--- config.mk ---
export PLATFORM = ihp-sg13g2
export DESIGN_NAME = cache_line_state
export DESIGN_NICKNAME = d
export VERILOG_FILES = /design/src/rtl/cache_pkg.sv /design/src/rtl/cache_flush_walker.sv /design/src/rtl/cache_line_state.sv
export SDC_FILE = /design/constraint.sdc
export NUM_CORES = 1
export LEC_CHECK = 0
export BUFFER_PORTS_ARGS = -buffer_cell sg13g2_buf_1
export CORE_ASPECT_RATIO = 0.8
export CORE_MARGIN = 24
export CORE_UTILIZATION = 40
export CTS_BUF_LIST = sg13g2_buf_4 sg13g2_buf_8 sg13g2_buf_16
export CTS_CLUSTER_SIZE = 7
export DETAILED_ROUTE_END_ITERATION = 8
export GPL_ROUTABILITY_DRIVEN = 0
export HOLD_SLACK_MARGIN = 0.08
export SETUP_SLACK_MARGIN = 0.4
export SLEW_MARGIN = 20
export SYNTH_ARGS = -nofsm -noshare
export SYNTH_HDL_FRONTEND = slang
export SYNTH_HIERARCHICAL = 1
export SYNTH_SLANG_ARGS = --single-unit
--- constraint.sdc ---
create_clock -name clk -period 1.5 [get_ports clk]
set_input_delay 0.3 -clock clk [delete_from_list [all_inputs] [get_ports clk]]
set_output_delay 0.3 -clock clk [all_outputs]
set_load 0.05 [all_outputs]
--- src/rtl/cache_pkg.sv ---
// rtl/cache_pkg.sv - flush walker state type and walk-order helpers for cache_line_state
package cache_pkg;

    typedef enum logic [1:0] {IDLE, SCAN, WB, DONE} flush_state_t;

    function automatic logic walk_is_last(input int s, input int w, input int num_sets, input int assoc);
        return (s == num_sets - 1) && (w == assoc - 1);
    endfunction

    // Way increments fastest; the set only steps when the way wraps.
    function automatic int walk_next_way(input int w, input int assoc);
        return (w + 1 == assoc) ? 0 : w + 1;
    endfunction

    function automatic int walk_next_set(input int s, input int w, input int assoc);
        return (w + 1 == assoc) ? s + 1 : s;
    endfunction

endpackage

--- src/rtl/cache_flush_walker.sv ---
// rtl/cache_flush_walker.sv - flush FSM: walks every line, writes back valid+dirty ones
// Honours CACHE_LINE_STATE_DIRTY_COUNT_EN (skip the scan when nothing is dirty).
module cache_flush_walker
    import cache_pkg::*;
#(
    parameter int NUM_SETS = 4,
    parameter int ASSOC    = 2,
    parameter int SET_W    = 2,
    parameter int WAY_W    = 1
) (
    input  logic             clk,
    input  logic             reset_n,
    input  logic             flush_req,
    input  logic             flush_inval,
`ifdef CACHE_LINE_STATE_DIRTY_COUNT_EN
    input  logic             no_dirty,
`endif
    input  logic             line_valid,
    input  logic             line_dirty,
    input  logic             wb_ready,
    output logic             flush_busy,
    output logic             flush_done,
    output logic             wb_valid,
    output logic [SET_W-1:0] wb_set,
    output logic [WAY_W-1:0] wb_way,
    output logic             clr_valid,
    output logic             clr_dirty
);

    flush_state_t     state;
    logic             inval_q;
    logic             last_line;
    logic [SET_W-1:0] next_set;
    logic [WAY_W-1:0] next_way;

    assign last_line = walk_is_last(32'(wb_set), 32'(wb_way), NUM_SETS, ASSOC);
    assign next_set  = SET_W'(walk_next_set(32'(wb_set), 32'(wb_way), ASSOC));
    assign next_way  = WAY_W'(walk_next_way(32'(wb_way), ASSOC));

    // Clear requests land in the array on the same edge the FSM moves on.
    assign clr_dirty = (state == WB) && wb_ready;
    assign clr_valid = inval_q && (((state == SCAN) && !(line_valid && line_dirty)) || clr_dirty);

    always_ff @(posedge clk or negedge reset_n) begin
        if (!reset_n) begin
            state      <= IDLE;
            inval_q    <= 1'b0;
            wb_set     <= '0;
            wb_way     <= '0;
            flush_busy <= 1'b0;
            flush_done <= 1'b0;
            wb_valid   <= 1'b0;
        end else begin
            case (state)
                IDLE: begin
                    if (flush_req) begin
                        inval_q    <= flush_inval;
                        wb_set     <= '0;
                        wb_way     <= '0;
                        flush_busy <= 1'b1;
`ifdef CACHE_LINE_STATE_DIRTY_COUNT_EN
                        if (no_dirty && !flush_inval) begin
                            state      <= DONE;
                            flush_done <= 1'b1;
                        end else begin
                            state <= SCAN;
                        end
`else
                        state <= SCAN;
`endif
                    end
                end
                SCAN: begin
                    if (line_valid && line_dirty) begin
                        state    <= WB;
                        wb_valid <= 1'b1;
                    end else if (last_line) begin
                        state      <= DONE;
                        flush_done <= 1'b1;
                    end else begin
                        wb_set <= next_set;
                        wb_way <= next_way;
                    end
                end
                WB: begin
                    if (wb_ready) begin
                        wb_valid <= 1'b0;
                        if (last_line) begin
                            state      <= DONE;
                            flush_done <= 1'b1;
                        end else begin
                            state  <= SCAN;
                            wb_set <= next_set;
                            wb_way <= next_way;
                        end
                    end
                end
                DONE: begin
                    state      <= IDLE;
                    flush_done <= 1'b0;
                    flush_busy <= 1'b0;
                end
                default: state <= IDLE;
            endcase
        end
    end

endmodule

--- src/rtl/cache_line_state.sv ---
// rtl/cache_line_state.sv - per-line valid/dirty array with flush walker
// CACHE_LINE_STATE_DIRTY_COUNT_EN adds the dirty_count output and the empty-flush shortcut.
module cache_line_state
    import cache_pkg::*;
#(
    parameter int NUM_SETS = 4,
    parameter int ASSOC    = 2,
    localparam int SET_W   = (NUM_SETS > 1) ? $clog2(NUM_SETS) : 1,
    localparam int WAY_W   = (ASSOC > 1) ? $clog2(ASSOC) : 1,
    localparam int CNT_W   = $clog2(NUM_SETS * ASSOC + 1)
) (
    input  logic             clk,
    input  logic             reset_n,
    input  logic [SET_W-1:0] set,
    input  logic [WAY_W-1:0] way,
    input  logic             set_valid,
    input  logic             clear_valid,
    input  logic             set_dirty,
    input  logic             clear_dirty,
    output logic             valid,
    output logic             dirty,
    input  logic             flush_req,
    input  logic             flush_inval,
    output logic             flush_busy,
    output logic             flush_done,
    output logic             wb_valid,
    output logic [SET_W-1:0] wb_set,
    output logic [WAY_W-1:0] wb_way,
    input  logic             wb_ready
`ifdef CACHE_LINE_STATE_DIRTY_COUNT_EN
    ,
    output logic [CNT_W-1:0] dirty_count
`endif
);

    logic [ASSOC-1:0] valid_arr [NUM_SETS];
    logic [ASSOC-1:0] dirty_arr [NUM_SETS];
    logic [SET_W-1:0] wr_set;
    logic [WAY_W-1:0] wr_way;
    logic             clr_valid, clr_dirty;
    logic             old_v, old_d, new_v, new_d;

    assign valid = valid_arr[set][way];
    assign dirty = dirty_arr[set][way];

    cache_flush_walker #(
        .NUM_SETS (NUM_SETS),
        .ASSOC    (ASSOC),
        .SET_W    (SET_W),
        .WAY_W    (WAY_W)
    ) u_walker (
        .clk         (clk),
        .reset_n     (reset_n),
        .flush_req   (flush_req),
        .flush_inval (flush_inval),
`ifdef CACHE_LINE_STATE_DIRTY_COUNT_EN
        .no_dirty    (dirty_count == '0),
`endif
        .line_valid  (valid_arr[wb_set][wb_way]),
        .line_dirty  (dirty_arr[wb_set][wb_way]),
        .wb_ready    (wb_ready),
        .flush_busy  (flush_busy),
        .flush_done  (flush_done),
        .wb_valid    (wb_valid),
        .wb_set      (wb_set),
        .wb_way      (wb_way),
        .clr_valid   (clr_valid),
        .clr_dirty   (clr_dirty)
    );

    // One line is written per cycle: the walker owns the array while busy, the access port otherwise.
    always_comb begin
        wr_set = flush_busy ? wb_set : set;
        wr_way = flush_busy ? wb_way : way;
        old_v  = valid_arr[wr_set][wr_way];
        old_d  = dirty_arr[wr_set][wr_way];
        new_v  = old_v;
        new_d  = old_d;
        if (flush_busy) begin
            if (clr_valid) new_v = 1'b0;
            if (clr_dirty) new_d = 1'b0;
        end else begin
            if (clear_valid)    new_v = 1'b0;
            else if (set_valid) new_v = 1'b1;
            if (clear_dirty)    new_d = 1'b0;
            else if (set_dirty) new_d = 1'b1;
        end
    end

    always_ff @(posedge clk or negedge reset_n) begin
        if (!reset_n) begin
            for (int s = 0; s < NUM_SETS; s++) begin
                valid_arr[s] <= '0;
                dirty_arr[s] <= '0;
            end
        end else begin
            valid_arr[wr_set][wr_way] <= new_v;
            dirty_arr[wr_set][wr_way] <= new_d;
        end
    end

`ifdef CACHE_LINE_STATE_DIRTY_COUNT_EN
    always_ff @(posedge clk or negedge reset_n) begin
        if (!reset_n) begin
            dirty_count <= '0;
        end else if ((new_v && new_d) && !(old_v && old_d)) begin
            dirty_count <= dirty_count + 1'b1;
        end else if (!(new_v && new_d) && (old_v && old_d)) begin
            dirty_count <= dirty_count - 1'b1;
        end
    end
`endif

endmodule
--- ihp-sg13g2_excerpts/config.mk ---
# From ihp-sg13g2/config.mk (excerpt)
# The design's config.mk overrides what is set with ?=.
export DONT_USE_CELLS += \
sg13g2_lgcp_1 \
sg13g2_sighold \
sg13g2_slgcp_1 \
sg13g2_dfrbp_2
export MIN_ROUTING_LAYER    ?= Metal2
export MAX_ROUTING_LAYER    ?= Metal5
--- ihp-sg13g2_excerpts/tech.lef ---
# From ihp-sg13g2/lef/sg13g2_tech.lef (excerpt)
LAYER Metal1
  TYPE ROUTING ;
  DIRECTION HORIZONTAL ;
  PITCH 0.42 ;
  WIDTH 0.16 ;
END Metal1
LAYER Metal2
  TYPE ROUTING ;
  DIRECTION VERTICAL ;
  PITCH 0.48 ;
  WIDTH 0.20 ;
END Metal2
LAYER Metal3
  TYPE ROUTING ;
  DIRECTION HORIZONTAL ;
  PITCH 0.42 ;
  WIDTH 0.20 ;
END Metal3
LAYER Metal4
  TYPE ROUTING ;
  DIRECTION VERTICAL ;
  PITCH 0.48 ;
  WIDTH 0.20 ;
END Metal4
LAYER Metal5
  TYPE ROUTING ;
  DIRECTION HORIZONTAL ;
  PITCH 0.42 ;
  WIDTH 0.20 ;
END Metal5
# From ihp-sg13g2/lef/sg13g2_stdcell.lef (excerpt)
SITE CoreSite
  CLASS CORE ;
  SIZE 0.48 BY 3.78 ;
END CoreSite
--- ihp-sg13g2_excerpts/setRC.tcl ---
# From ihp-sg13g2/setRC.tcl (excerpt)
# kohm/um and pF/um, for estimates until the routed wires are extracted.
set_layer_rc -layer Metal2 -resistance 2.53519E-03 -capacitance 1.69121E-04
set_layer_rc -layer Metal3 -resistance 1.54329E-03 -capacitance 1.82832E-04
set_layer_rc -layer Metal4 -resistance 6.31424E-04 -capacitance 1.66454E-04
set_layer_rc -layer Metal5 -resistance 6.84051E-04 -capacitance 8.57431E-05
set_wire_rc -signal -resistance 2.07259E-03 -capacitance 1.73072E-04
set_wire_rc -clock -resistance 2.48603E-03 -capacitance 1.44812E-04
--- ihp-sg13g2_excerpts/cells.lib ---
/* Excerpt of the cell library that the flow read, with its values unchanged. Cells: for some kinds
   of gate, the type with the most total area after synthesis of the first run. It also covers part
   of the worst setup path after layout of the first run. Some of that path's arcs have their delay
   table, with only the index points near the path's slews and loads. Further tables are examples,
   with their first few index points only. Everything else is left out. */
/* ihp-sg13g2/lib/sg13g2_stdcell_typ_1p20V_25C.lib */
library (sg13g2_stdcell_typ_1p20V_25C) {
  delay_model : table_lookup;
  capacitive_load_unit (1,pf);
  leakage_power_unit : "1pW";
  time_unit : "1ns";
  voltage_unit : "1V";
  nom_temperature : 25;
  nom_voltage : 1.2;
  operating_conditions (sg13g2_stdcell_typ_1p20V_25C) {
    process : 1;
    temperature : 25;
    voltage : 1.2;
  }
  power_lut_template (POWER_7x7ds1) {
    variable_1 : input_transition_time;
    variable_2 : total_output_net_capacitance;
  }
  lu_table_template (TIMING_DELAY_7x7ds1) {
    variable_1 : input_net_transition;
    variable_2 : total_output_net_capacitance;
  }
  power_lut_template (passive_POWER_7x1ds1) {
    variable_1 : input_transition_time;
  }
  cell (sg13g2_and2_1) {
    area : 9.072;
    pin (X) {
      direction : "output";
      function : "(A*B)";
      max_capacitance : 0.3;
      timing () {
        related_pin : "A";
        timing_sense : positive_unate;
        timing_type : combinational;
        cell_fall (TIMING_DELAY_7x7ds1) {
          index_1 ("0.0186, 0.0966, 0.174");
          index_2 ("0.001, 0.0234");
          values ( \
            "0.0563805, 0.112298", \
            "0.0899375, 0.147249", \
            "0.110853, 0.169767" \
          );
        }
      }
    }
    pin (A) {
      direction : "input";
      capacitance : 0.00254256;
      rise_capacitance : 0.00254437;
      fall_capacitance : 0.00254074;
    }
    pin (B) {
      direction : "input";
      capacitance : 0.00253612;
      rise_capacitance : 0.0025895;
      fall_capacitance : 0.00248274;
    }
  }
  cell (sg13g2_buf_4) {
    area : 14.5152;
    pin (X) {
      direction : "output";
      function : "A";
      max_capacitance : 1.2;
      timing () {
        related_pin : "A";
        timing_sense : positive_unate;
        timing_type : combinational;
        cell_rise (TIMING_DELAY_7x7ds1) {
          index_1 ("0.0186, 0.0966, 0.174");
          index_2 ("0.001, 0.0936");
          values ( \
            "0.0708627, 0.146472", \
            "0.112562, 0.189354", \
            "0.142069, 0.221334" \
          );
        }
      }
    }
    pin (A) {
      direction : "input";
      capacitance : 0.00370215;
      rise_capacitance : 0.0038592;
      fall_capacitance : 0.00354511;
    }
  }
  cell (sg13g2_dfrbpq_1) {
    area : 48.9888;
    cell_leakage_power : 510.516;
    pin (Q) {
      direction : "output";
      function : "IQ";
      max_capacitance : 0.3;
    }
    pin (CLK) {
      direction : "input";
      capacitance : 0.00276968;
      rise_capacitance : 0.00296935;
      fall_capacitance : 0.00253673;
      internal_power () {
        rise_power (passive_POWER_7x1ds1) {
          index_1 ("0.0186, 0.0966, 0.174");
          values ( \
            "0.0110468, 0.0106605, 0.0106869" \
          );
        }
      }
    }
    pin (D) {
      direction : "input";
      capacitance : 0.00141962;
      rise_capacitance : 0.00140953;
      fall_capacitance : 0.00142972;
    }
    pin (RESET_B) {
      direction : "input";
      capacitance : 0.00508666;
      rise_capacitance : 0.00509659;
      fall_capacitance : 0.00507838;
    }
    ff (IQ,IQN) {
      clear : "RESET_B'";
      clocked_on : "CLK";
      next_state : "D";
    }
  }
  cell (sg13g2_dfrbpq_2) {
    area : 50.8032;
    pin (Q) {
      direction : "output";
      function : "IQ";
      max_capacitance : 0.6;
      timing () {
        related_pin : "CLK";
        timing_sense : non_unate;
        timing_type : rising_edge;
        cell_fall (TIMING_DELAY_7x7ds1) {
          index_1 ("0.0186, 0.0966");
          index_2 ("0.001, 0.0468");
          values ( \
            "0.166796, 0.229169", \
            "0.204373, 0.266674" \
          );
        }
      }
    }
    pin (CLK) {
      direction : "input";
      capacitance : 0.00277906;
      rise_capacitance : 0.00297907;
      fall_capacitance : 0.00254571;
    }
    pin (D) {
      direction : "input";
      capacitance : 0.00142328;
      rise_capacitance : 0.00141333;
      fall_capacitance : 0.00143324;
    }
    pin (RESET_B) {
      direction : "input";
      capacitance : 0.00513072;
      rise_capacitance : 0.00514108;
      fall_capacitance : 0.00512209;
    }
    ff (IQ,IQN) {
      clear : "RESET_B'";
      clocked_on : "CLK";
      next_state : "D";
    }
  }
  cell (sg13g2_mux2_1) {
    area : 18.144;
    cell_leakage_power : 246.339;
    pin (X) {
      direction : "output";
      function : "(!S*A0)+(S*A1)";
      max_capacitance : 0.3;
      timing () {
        related_pin : "A1";
        timing_sense : positive_unate;
        timing_type : combinational;
        cell_fall (TIMING_DELAY_7x7ds1) {
          index_1 ("0.0186, 0.0966, 0.174");
          index_2 ("0.001, 0.0234");
          values ( \
            "0.0969935, 0.171768", \
            "0.128675, 0.204437", \
            "0.152699, 0.230586" \
          );
        }
      }
      internal_power () {
        related_pin : "S";
        rise_power (POWER_7x7ds1) {
          index_1 ("0.0186, 0.0966, 0.174");
          index_2 ("0.001, 0.0234, 0.039");
          values ( \
            "0.00907677, 0.00945737, 0.00948487", \
            "0.00898543, 0.00934673, 0.00940513", \
            "0.00895423, 0.00924473, 0.00930633" \
          );
        }
      }
    }
    pin (A0) {
      direction : "input";
      capacitance : 0.00278055;
      rise_capacitance : 0.00282301;
      fall_capacitance : 0.00273808;
    }
    pin (A1) {
      direction : "input";
      capacitance : 0.00288461;
      rise_capacitance : 0.0029269;
      fall_capacitance : 0.00284232;
    }
    pin (S) {
      direction : "input";
      capacitance : 0.00505031;
      rise_capacitance : 0.00509659;
      fall_capacitance : 0.00500403;
    }
  }
  cell (sg13g2_nand2_1) {
    area : 7.2576;
    cell_leakage_power : 81.2456;
    pin (Y) {
      direction : "output";
      function : "!(A*B)";
      max_capacitance : 0.3;
    }
    pin (A) {
      direction : "input";
      capacitance : 0.00288593;
      rise_capacitance : 0.00292764;
      fall_capacitance : 0.00284422;
    }
    pin (B) {
      direction : "input";
      capacitance : 0.00297812;
      rise_capacitance : 0.00309603;
      fall_capacitance : 0.0028602;
    }
  }
}
# --- After elaboration in Yosys (flattened, before gate mapping) ---
# Index checks and enable logic that the tools add are counted.
word_totals:
  wordCells: 131
  input_bits: 12
  output_inout_bits: 8
  regBits: 25
classes:
  n_lt_le_gt_ge: 8
  eq_ne: 10
  n_mux: 73
  add_sub_neg: 2
  reduce_logical: 20
  n_bitwise: 3
op_table:
  columns: ["operator", "count"]
  rows:
  - ["2-bit 2-to-1 mux", 24]
  - ["1-bit 2-to-1 mux", 33]
  - ["2-bit binary-select mux with 2-bit select", 6]
  - ["8-bit bitwise mux", 2]
  - ["3-bit >= comparator (second input constant)", 3]
  - ["2-bit NOT with 3-bit output", 3]
  - ["3-bit AND reduction", 3]
  - ["2-bit inequality test (second input constant)", 4]
  - ["2-bit case mux with 4 select lines", 1]
  - ["1-bit logical AND", 7]
  - ["2-bit == test (second input constant)", 3]
  - ["1-bit by 2-bit less-than comparator with 1-bit output (second input constant)", 3]
  - ["1-bit case mux with 3 select lines", 2]
  - ["2-bit case mux with 3 select lines", 1]
  - ["3-bit nonzero test", 2]
  - ["2-bit demux with 2-bit select", 1]
  - ["2-bit by 1-bit == test with 1-bit output (second input constant)", 2]
  - ["1-bit case mux with 2 select lines", 2]
  - ["2-bit AND reduction", 2]
  - ["4-bit AND reduction", 1]
  - ["2-bit nonzero test", 2]
  - ["3-bit by 1-bit less-than comparator with 1-bit output (second input constant)", 1]
  - ["3-bit by 2-bit inequality test with 1-bit output (second input constant)", 1]
  - ["1-bit by 1-bit adder with 2-bit output (second input constant)", 1]
  - ["6 further kinds", 6]

# --- Depth between registers and ports, before layout ---
# Gate-level depths: netlist of the first run.
depth:
  word_depth: 14
  depth_mapped: 10

# --- Modules after synthesis ---
# Netlist of the first run, hierarchy kept.
modules_own_cells:
  columns: ["mod", "area_per_inst_um2", "instances", "cells_per_inst", "seq_area_each_um2"]
  rows:
  - ["cache_line_state", 2256.9, 1, 117, 783.8]
  - ["cache_flush_walker", 923.4, 1, 57, 440.9]

# --- Worst setup path before layout of the first run ---
# OpenSTA, ideal clock, no wires.
synth_path:
  path_kind: "register to register"
  start: "register u_walker.wb_way"
  end: "register valid_arr[3] (netlist name)"
  stages_incl_launch_ff: 11
  t_required_ps: 1378
  setup_time_ps: 122
  path_slack_ps: -180
  t_arrival_ps: 1558
  cell_sequence: "dfrbpq_1 > buf_2 > mux4_1 > mux2_1 > nand2_1 > a21o_1 > and2_1 > mux2_1 > a221oi_1 > buf_2 > mux2_1"
synth_via:
  elab_chain_cells: 10
  word_cells_on_any_way: 24
  cone_classes: "2 x order compare; 16 x mux; 6 x reduce/logical"
synth_rtl:
  columns: ["item", "line_no", "rtl"]
  rows:
  - ["start, declared", "cache_flush_walker.sv:25", "output logic [WAY_W-1:0] wb_way,"]
  - ["start signal, assigned", "cache_flush_walker.sv:82", "wb_way <= next_way;"]
  - ["start signal, assigned", "cache_flush_walker.sv:94", "wb_way <= next_way;"]
  - ["1-bit 2-to-1 mux (on tied branches) (2 in a row)", "cache_line_state.sv:59, cache_line_state.sv:60", null]
  - ["1-bit logical AND *", "cache_flush_walker.sv:42", "assign clr_valid = inval_q && (((state == SCAN) && !(line_valid && line_dirty)) || clr_dirty);"]
  - ["1-bit zero test *", "cache_flush_walker.sv:42", null]
  - ["1-bit logical AND *", "cache_flush_walker.sv:42", null]
  - ["1-bit logical OR *", "cache_flush_walker.sv:42", null]
  - ["1-bit logical AND *", "cache_flush_walker.sv:42", null]
  - ["named net clr_valid", "cache_line_state.sv:40", "logic clr_valid, clr_dirty;"]
  - ["1-bit 2-to-1 mux *", "cache_line_state.sv:80", "if (clr_valid) new_v = 1'b0;"]
  - ["1-bit 2-to-1 mux *", "cache_line_state.sv:79", "if (flush_busy) begin"]
  - ["8-bit bitwise mux *", "cache_line_state.sv:97", "valid_arr[wr_set][wr_way] <= new_v;"]
  - ["end signal, assigned by index", "cache_line_state.sv:97", null]
  - ["end, declared", "cache_line_state.sv:36", "logic [ASSOC-1:0] valid_arr [NUM_SETS];"]
# The timed path passes the listed nets; every way through them passes the cells marked *. The select of a mux whose other input is x is not followed.
# A chain may end at the register's enable or synchronous reset.

# --- Final worst setup path of the first run ---
layout_path:
  start: "register u_walker.wb_way"
  end: "register valid_arr[6] (netlist name)"
# The elaborated chain is that of the path after synthesis.

# --- Cells and area after synthesis of the first run, for the excerpt's cell types ---
synth_cell_usage:
  columns: ["lib_cell", "count", "area_um2"]
  rows:
  - ["dfrbpq_1", 25, 1224.7]
  - ["mux2_1", 27, 489.9]
  - ["nand2_1", 14, 101.6]
  - ["and2_1", 8, 72.6]
  - ["buf_4", 2, 29.0]
  - ["other types (21)", 98, 1262.5]
  - ["all cells", 174, 3180.3]

# --- Slew, load and delay along the final worst setup path of the first run ---
# Loads are pin plus wire capacitance. Wire resistance can move a delay away from a plain table lookup.
layout_launch:
  path_kind: "register to register"
  launch_clock_arrival_ns: 0.1887
layout_path_arcs:
  columns: ["lib_cell", "arc", "edge_in_out", "wire_delay_in_ns", "in_slew_ns", "fanout", "load_cap_pF", "arc_delay_ns"]
  rows:
  - ["dfrbpq_2", "CLK to Q", "rise to fall", 0.0000, 0.0465, 5, 0.0428, 0.2364]
  - ["mux4_1", "S0 to X", "fall to rise", 0.0010, 0.0783, 1, 0.0101, 0.2372]
  - ["mux2_1", "A1 to X", "rise to rise", 0.0002, 0.0612, 2, 0.0095, 0.1201]
  - ["nand2_2", "B to Y", "rise to fall", 0.0001, 0.0552, 2, 0.0098, 0.0650]
  - ["a21o_1", "A1 to X", "fall to fall", 0.0001, 0.0478, 1, 0.0030, 0.1088]
  - ["and2_1", "A to X", "fall to fall", 0.0000, 0.0277, 1, 0.0073, 0.0761]
  - ["mux2_1", "A1 to X", "fall to fall", 0.0001, 0.0328, 1, 0.0066, 0.1214]
  - ["a221oi_1", "C1 to Y", "fall to rise", 0.0001, 0.0439, 1, 0.0047, 0.0980]
  - ["buf_4", "A to X", "rise to rise", 0.0000, 0.1276, 8, 0.0439, 0.1598]
  - ["mux2_1", "A0 to X", "rise to rise", 0.0015, 0.0616, 1, 0.0056, 0.1112]
layout_capture:
  t_arrival_ns: 1.5258
  t_required_ns: 1.5728
  path_slack_ns: 0.0471

==> out/qor.csv, run 1 <==
stage;metric;value;unit
power;net_switching_power_of_the_design;0.001446;W
run_status;run_status;completed;
finish;post_route_insts_no_fill;246;
floorplan;die_area;18870;sq um
setup_path;worstSetupPathType;flop to flop;
synth;area_leader_netlist;sg13g2_dfrbpq_1;
synth;yosys.cell_count.top_type;sg13g2_mux2_1;
setup_path;critPathMostFrequentCell;sg13g2_mux2_1;
power;cellInternalPower;0.002719;W
power;power.share.combinational;0.563;
route;number_of_remaining_drc_errors;0;
cts;htree_levels;2;
route;dr_total_vias;1561;
cts;clk_pin_slew;0.06;ns
power;pleak;248.0;nW
cts;cts_tree;done;
synth;synth_cell_type_count;26;
sta;rsz0062_at_grt;yes;
sta;finalSetupViolCount;0;
power;max-vdd-ir-drop;0.004998;V
setup_path;worstSetupStartpointType;flop;
run;cap_violations;0;
synth;syn-num-nets;186;
global_routing;grt_overflow_total;0;
setup_path;critPathTopFamily;multiplexers;
setup_path;path_max_fanout;8;
global_routing;gr-usage-all-layers;0.05204;
setup_path;cp-end-kind;flop;
finish;finish.utilization;0.5300;
setup_path;timing.critical_path.slowest_stage_cell;sg13g2_dfrbpq_2;
sta;skew;0.01023;ns
route;wire_per_inst;28.67;um
sta;maxSlewHeadroom;0.8959;
synth;yosys_warnings;4;
global_routing;antenna_found_initial;0;
worst_hold_path;hold_endpoint;u_walker/wb_set[1];
floorplan;fp.coreArea;7512;sq um
setup_path;register_to_register_setup_slack;0.05;ns
cts;numClockSinks;25;
sta;maxSlewViolCount;0;
worst_hold_path;holdCritStartpoint;flush_req;
route;detailroute.wirelength.metal3;3345;um
floorplan;start_util;0.4234;
setup_path;crit_arrival;1.53;ns
cts;clockBufferDepth;2;
route;dr_wl_metal4;171;um
route;ant_nets;0;
sta;fin_setup_tns;0;ns
route;detailedRoute.firstPassIterationCount;4;
floorplan;ios;20;
sta;finalWorstSetupSlack;0.04709;ns
setup_path;regToRegStartpoint;u_walker/wb_way;
finish;layout-area-overhead-vs-synth;25.16;%
synth;synthesis.area_per_instance;18.28;sq um
placement;post-place-ws;0.01750;ns
synth;post_synth_most_frequent_cells;27 x sg13g2_mux2_1, 25 x sg13g2_dfrbpq_1, 14 x sg13g2_nand2_1, 12 x sg13g2_nor2_1;
synth;netlist_instances;174;
global_routing;grt_start_max_net_pins;9;
cts;cts_stage_hold_buffer_count;0;
placement;port-buffer-count;19;
synth;yosys-top-cells-area;sg13g2_dfrbpq_1 39%, sg13g2_mux2_1 15%, sg13g2_mux4_1 9.6%, sg13g2_nand2_1 3.2%, sg13g2_a22oi_1 3.1%;
placement;post-dp-hpwl;5230;um
route;routed_wl;7053;um
power;totalPowerFinal;0.004165;W
synth;synth.cell_area;3181;sq um
synth;postSynthRegisterBits;25;
floorplan;placement_rows;20;
cts;cts_made_buffers;5;
floorplan;die_w;147.7;um
sta;timing.final.hold_violations;0;
sta;max_freq;0.6883;GHz
floorplan;tapCellCount;0;
power;power-per-cell-area;1046;nW/um^2
finish;layout-drive-gt1-share;0.2195;
worst_hold_path;hold_class;input port to flop;
setup_path;worst-endpoint-required;1.57;ns
sta;worst_pin_slew;0.2610;ns
sta;min_period_over_period;0.9686;
synth;synth.yosys.seq_area_share;0.3851;
global_routing;via_count_of_the_first_global_routing_pass;1661;
global_routing;grt_pass1_wl;10850;um
sta;drv_fanout;0;
cts;clockRootBuffer;sg13g2_buf_4;
setup_path;rr_worst_depth;9;
finish;n_antenna_cell;0;
worst_hold_path;worstHoldPathCells;2;
floorplan;chipHeight;127.8;um
setup_path;slowest_delay;0.24;ns
route;drt-initial-drc-count;91;
power;seq_power_share;0.367;
cts;clock_latency;0.20;ns
synth;main_synth_ff_type;sg13g2_dfrbpq_1;
power;power_switching_share;0.3472;
placement;dp.cells;219;
setup_path;regToRegEndpoint;valid_arr[6];
power;power_frac_clock;0.070;
route;via_per_inst;6.346;
setup_path;timing.critical_path.cells;mux4_1, mux2_1, nand2_2, a21o_1, and2_1, mux2_1, a221oi_1, buf_4, mux2_1;
sta;period_minus_slack;1.453;ns
setup_path;path_buf_inv;1;
finish;nets;257;
route;wl_metal2;3537;um
synth;portion_of_synthesized_cell_area_occupied_by_the_leading_cell_type;0.3851;
==> worst register-to-register path: stages, from the launching register on <==
cell and delay, ns:
sg13g2_dfrbpq_2 0.24, sg13g2_mux4_1 0.24, sg13g2_mux2_1 0.12, sg13g2_nand2_2 0.07
sg13g2_a21o_1 0.11, sg13g2_and2_1 0.08, sg13g2_mux2_1 0.12, sg13g2_a221oi_1 0.10
sg13g2_buf_4 0.16, sg13g2_mux2_1 0.11
==> worst max path at each step <==
stage / from / endpoint / slack, ns / cells past startpoint
2_1_floorplan: u_walker/wb_way / valid_arr[3] / 0.05 / 10
3_3_place_gp: u_walker/wb_way / valid_arr[6] / 0.03 / 9
3_5_place_dp: u_walker/wb_way / valid_arr[7] / 0.02 / 9
4_1_cts: u_walker/wb_way / valid_arr[6] / 0.06 / 9
5_1_grt: u_walker/wb_way / valid_arr[6] / -0.03 / 9
6_report: u_walker/wb_way / valid_arr[6] / 0.05 / 9
==> metrics by stage <==
step	cell area (sq um)	hold slack [ns]
after global routing	3981	0.2845
after global placement	3433	0.3107
after detailed placement	3440	0.3122
final	3981	0.2959
after CTS	3926	0.2870
after floorplan	3224	0.2979
==> state kept, by name, summed over array words and instances, names as in the netlist <==
name,count
u_walker/wb_way,1
dirty_arr,8
u_walker/flush_busy,1
u_walker/wb_valid,1
u_walker/wb_set,2
valid_arr,8
u_walker/flush_done,1
u_walker/state,2
u_walker/inval_q,1
==> logic make-up after synthesis <==
| kind of cell | count (synthesis) | synth area share |
|---|---|---|
| AND/OR/NAND/NOR | 56 | 0.1523 |
| AO/OA/AOI/OAI | 37 | 0.1265 |
| multiplexers | 37 | 0.2624 |
| flip-flops | 25 | 0.3851 |
| buffers and inverters | 19 | 0.07360 |
==> layout by cell type, fill, tap and decap left out, types with 2 or more instances in the layout <==
| master | instances |
|---|---|
| sg13g2_nand3b_1 | 2 |
| sg13g2_buf_8 | 15 |
| sg13g2_dfrbpq_1 | 19 |
| sg13g2_nand2_1 | 13 |
| sg13g2_mux2_1 | 25 |
| sg13g2_nor4_1 | 2 |
| sg13g2_nand2b_1 | 5 |
| sg13g2_dfrbpq_2 | 6 |
| sg13g2_o21ai_1 | 8 |
| sg13g2_mux2_2 | 4 |
| sg13g2_nor2_1 | 11 |
| sg13g2_nand3_1 | 3 |
| sg13g2_and2_1 | 8 |
| sg13g2_nor2b_1 | 6 |
| sg13g2_a221oi_1 | 6 |
| sg13g2_buf_4 | 7 |
| sg13g2_buf_1 | 43 |
| sg13g2_a22oi_1 | 9 |
| sg13g2_buf_2 | 14 |
| sg13g2_mux4_1 | 8 |
| sg13g2_a21oi_2 | 2 |
| sg13g2_a21oi_1 | 7 |
| sg13g2_inv_1 | 11 |
| sg13g2_a21o_1 | 4 |
==> final cells by class <==
class / count / area [sq um]
Sequential cell: 25 / 1236
Timing Repair Buffer: 75 / 867.3
Inverter: 8 / 43.55
Fill cell: 424 / 3531
Clock buffer: 5 / 72.58
Clock inverter: 3 / 16.33
Multi-Input combinational cell: 130 / 1745
==> power groups by stage <==
stage	combinational, W	sequential [W]	clock [W]
4_1_cts	0.00221	0.00152	0.000293
3_5_place_dp	0.00185	0.00153	0
3_3_place_gp	0.00184	0.00153	0
5_1_grt	0.00251	0.00156	0.000328
2_1_floorplan	0.00137	0.00160	0
6_report	0.00235	0.00153	0.000291
==> layer usage <==
metal	part of all wire	vias up	track usage
Metal2	0.50	721	0.1252
Metal1	-	808	-
Metal5	0	-	0
Metal4	0.024	0	0
Metal3	0.47	32	0.08744
==> timing repair <==
action                                 4_1_cts  5_1_grt
pin swaps                                    8        2
setup endpoints to repair                   27       28
cloned                                       0        0
resized for setup                           42       10
setup buffers                               17        2
endpoints found under the hold margin        0        0
Note: power is estimated with default switching activity, not from simulation.
==> run 2: changes to the inputs <==
Settings changed: CORE_UTILIZATION 40 to 45, PLACE_DENSITY set to 0.67.
==> run 2 against run 1 <==
  * Flip-flop and latch count did not move
  * Critical endpoint is now valid_arr[2]
  * Clock power barely moved
  * Sequential power barely moved
  * Via count rose by 2.8%
  * Maximum frequency fell by 3.0%
  * First-iteration DRC count fell by 42%
  * Critical path depth did not move
  * Wire length fell by 1.1%
  * Utilization rose by 5.4 points
  * Clock skew fell by 0.0034 ns
==> out/qor.csv, run 2 (synthesis results as in run 1) <==
stage;metric;value;unit
run_status;run_status;completed;
route;wire_per_inst;28.95;um
floorplan;ios;20;
sta;min_period_over_period;0.9986;
global_routing;grt_start_max_net_pins;9;
floorplan;chipHeight;123.2;um
sta;finalWorstSetupSlack;0.002061;ns
floorplan;fp.coreArea;6722;sq um
floorplan;start_util;0.4731;
cts;cts_made_buffers;5;
sta;period_minus_slack;1.498;ns
floorplan;placement_rows;19;
finish;layout-drive-gt1-share;0.2573;
route;wl_metal2;3589;um
route;dr_wl_metal4;307;um
global_routing;via_count_of_the_first_global_routing_pass;1629;
sta;drv_fanout;0;
setup_path;critPathMostFrequentCell;sg13g2_mux2_1;
placement;post-dp-hpwl;5340;um
cts;cts_stage_hold_buffer_count;0;
finish;layout_commonest_cell;sg13g2_buf_1;
global_routing;gr-usage-all-layers;0.05352;
cts;clockRootBuffer;sg13g2_buf_4;
floorplan;die_area;17490;sq um
global_routing;antenna_found_initial;0;
cts;clockBufferDepth;2;
route;routed_wl;6978;um
cts;cts_tree;done;
global_routing;grt_pass1_wl;10580;um
power;power-per-cell-area;1069;nW/um^2
setup_path;path_max_fanout;8;
setup_path;slowest_delay;0.24;ns
route;via_per_inst;6.656;
cts;clock_latency;0.20;ns
finish;finish.utilization;0.5841;
cts;clk_pin_slew;0.05;ns
sta;timing.final.hold_violations;0;
route;detailroute.wirelength.metal3;3077;um
power;pleak;205.3;nW
finish;regs_by_ff_count;dirty_arr (8), valid_arr (8);
finish;n_antenna_cell;0;
finish;nets;252;
placement;post-place-ws;0.009937;ns
finish;layout-area-overhead-vs-synth;23.45;%
sta;rsz0062_at_grt;yes;
sta;skew;0.006847;ns
sta;finalSetupViolCount;0;
route;dr_total_vias;1604;
finish;mostFrequentLayoutCells;36 x sg13g2_buf_1, 25 x sg13g2_mux2_1, 17 x sg13g2_buf_2, 16 x sg13g2_dfrbpq_1, 14 x sg13g2_buf_8;
route;number_of_remaining_drc_errors;0;
global_routing;grt_overflow_total;0;
setup_path;timing.critical_path.cells;mux4_1, mux2_1, nand2_2, a21o_1, and2_1, mux2_1, a221oi_1, buf_2, mux2_1;
placement;port-buffer-count;19;
power;max-vdd-ir-drop;0.007011;V
sta;maxSlewViolCount;0;
floorplan;die_w;142.0;um
route;ant_nets;0;
floorplan;tapCellCount;0;
setup_path;worstSetupPathType;flop to flop;
sta;worst_pin_slew;0.2463;ns
worst_hold_path;hold_class;input port to flop;
cts;numClockSinks;25;
sta;max_freq;0.6676;GHz
setup_path;cp-end-kind;flop;
setup_path;crit_arrival;1.58;ns
route;top_layer_used;Metal5;
run;cap_violations;0;
route;drt-initial-drc-count;53;
route;detailedRoute.firstPassIterationCount;4;
cts;htree_levels;2;
setup_path;timing.critical_path.slowest_stage_cell;sg13g2_dfrbpq_2;
sta;maxSlewHeadroom;0.9018;
setup_path;worstSetupStartpointType;flop;
setup_path;worst-endpoint-required;1.58;ns
## run 2: cell count changes in the layout (fill, tap and decap cells not counted), sizes merged
| cell | before | now |
|---|---|---|
| buf | 80 | 75 |
## run 2: through the flow
| stage | instances | area, sq um | setup TNS, ns | power (W) | hold slack, ns |
|---|---|---|---|---|---|
| floorplan | 174 | 3224 | 0 | 0.002967 | 0.2979 |
| global placement | 218 | 3406 | 0 | 0.003311 | 0.3165 |
| detailed placement | 218 | 3406 | 0 | 0.003355 | 0.3267 |
| CTS | 235 | 3781 | 0 | 0.003982 | 0.2855 |
| global route | 241 | 3926 | -0.3738 | 0.004410 | 0.2950 |
| finish | 241 | 3926 | 0 | 0.004196 | 0.2897 |
## run 2: critical path, delay by kind of cell, from the launching register on
| family | cells | cell delay, ns |
|---|---|---|
| mux | 4 | 0.61 |
| flops | 1 | 0.24 |
| compound gates | 2 | 0.22 |
| buf+inv | 1 | 0.17 |
| simple gates | 2 | 0.13 |
## run 2: power by group
part           switching [W]  internal [W]  total, W
sequential          0.000182       0.00133   0.00152
combinational        0.00111       0.00128   0.00239
clock               0.000158      0.000130  0.000288
total                0.00145       0.00275   0.00420
## run 2: worst paths after layout
path                                   from                 end  slack [ns]  cells past startpoint
max                         u_walker/wb_way        valid_arr[2]       0.002                      9
min                               flush_req  u_walker/wb_set[1]        0.29                      2
max reg2reg                 u_walker/wb_way        valid_arr[2]       0.002                      9
min reg2reg                u_walker/inval_q    u_walker/inval_q        0.34                      1
max in group asynchronous           reset_n        dirty_arr[2]        0.77                      2
min in group asynchronous           reset_n        dirty_arr[4]        0.43                      1
## run 2: area by class of cell
type	count	area [sq um]
flip-flops and latches	25	1241
clock inverters	3	16.33
fillers	346	2796
inverters	8	43.55
repair buffers	70	789.3
multi-input cells	130	1764
clock buffers	5	72.58
## run 2: metal layers
layer	track usage	vias to the layer above
Metal5	0	-
Metal4	0.001809	2
Metal3	0.08820	58
Metal2	0.1279	744
Metal1	-	800
## run 2: what timing repair did
item,in CTS,in global routing
gates resized for setup,48,20
pin swaps,3,7
setup buffers,9,6
endpoints found under the setup margin,27,28
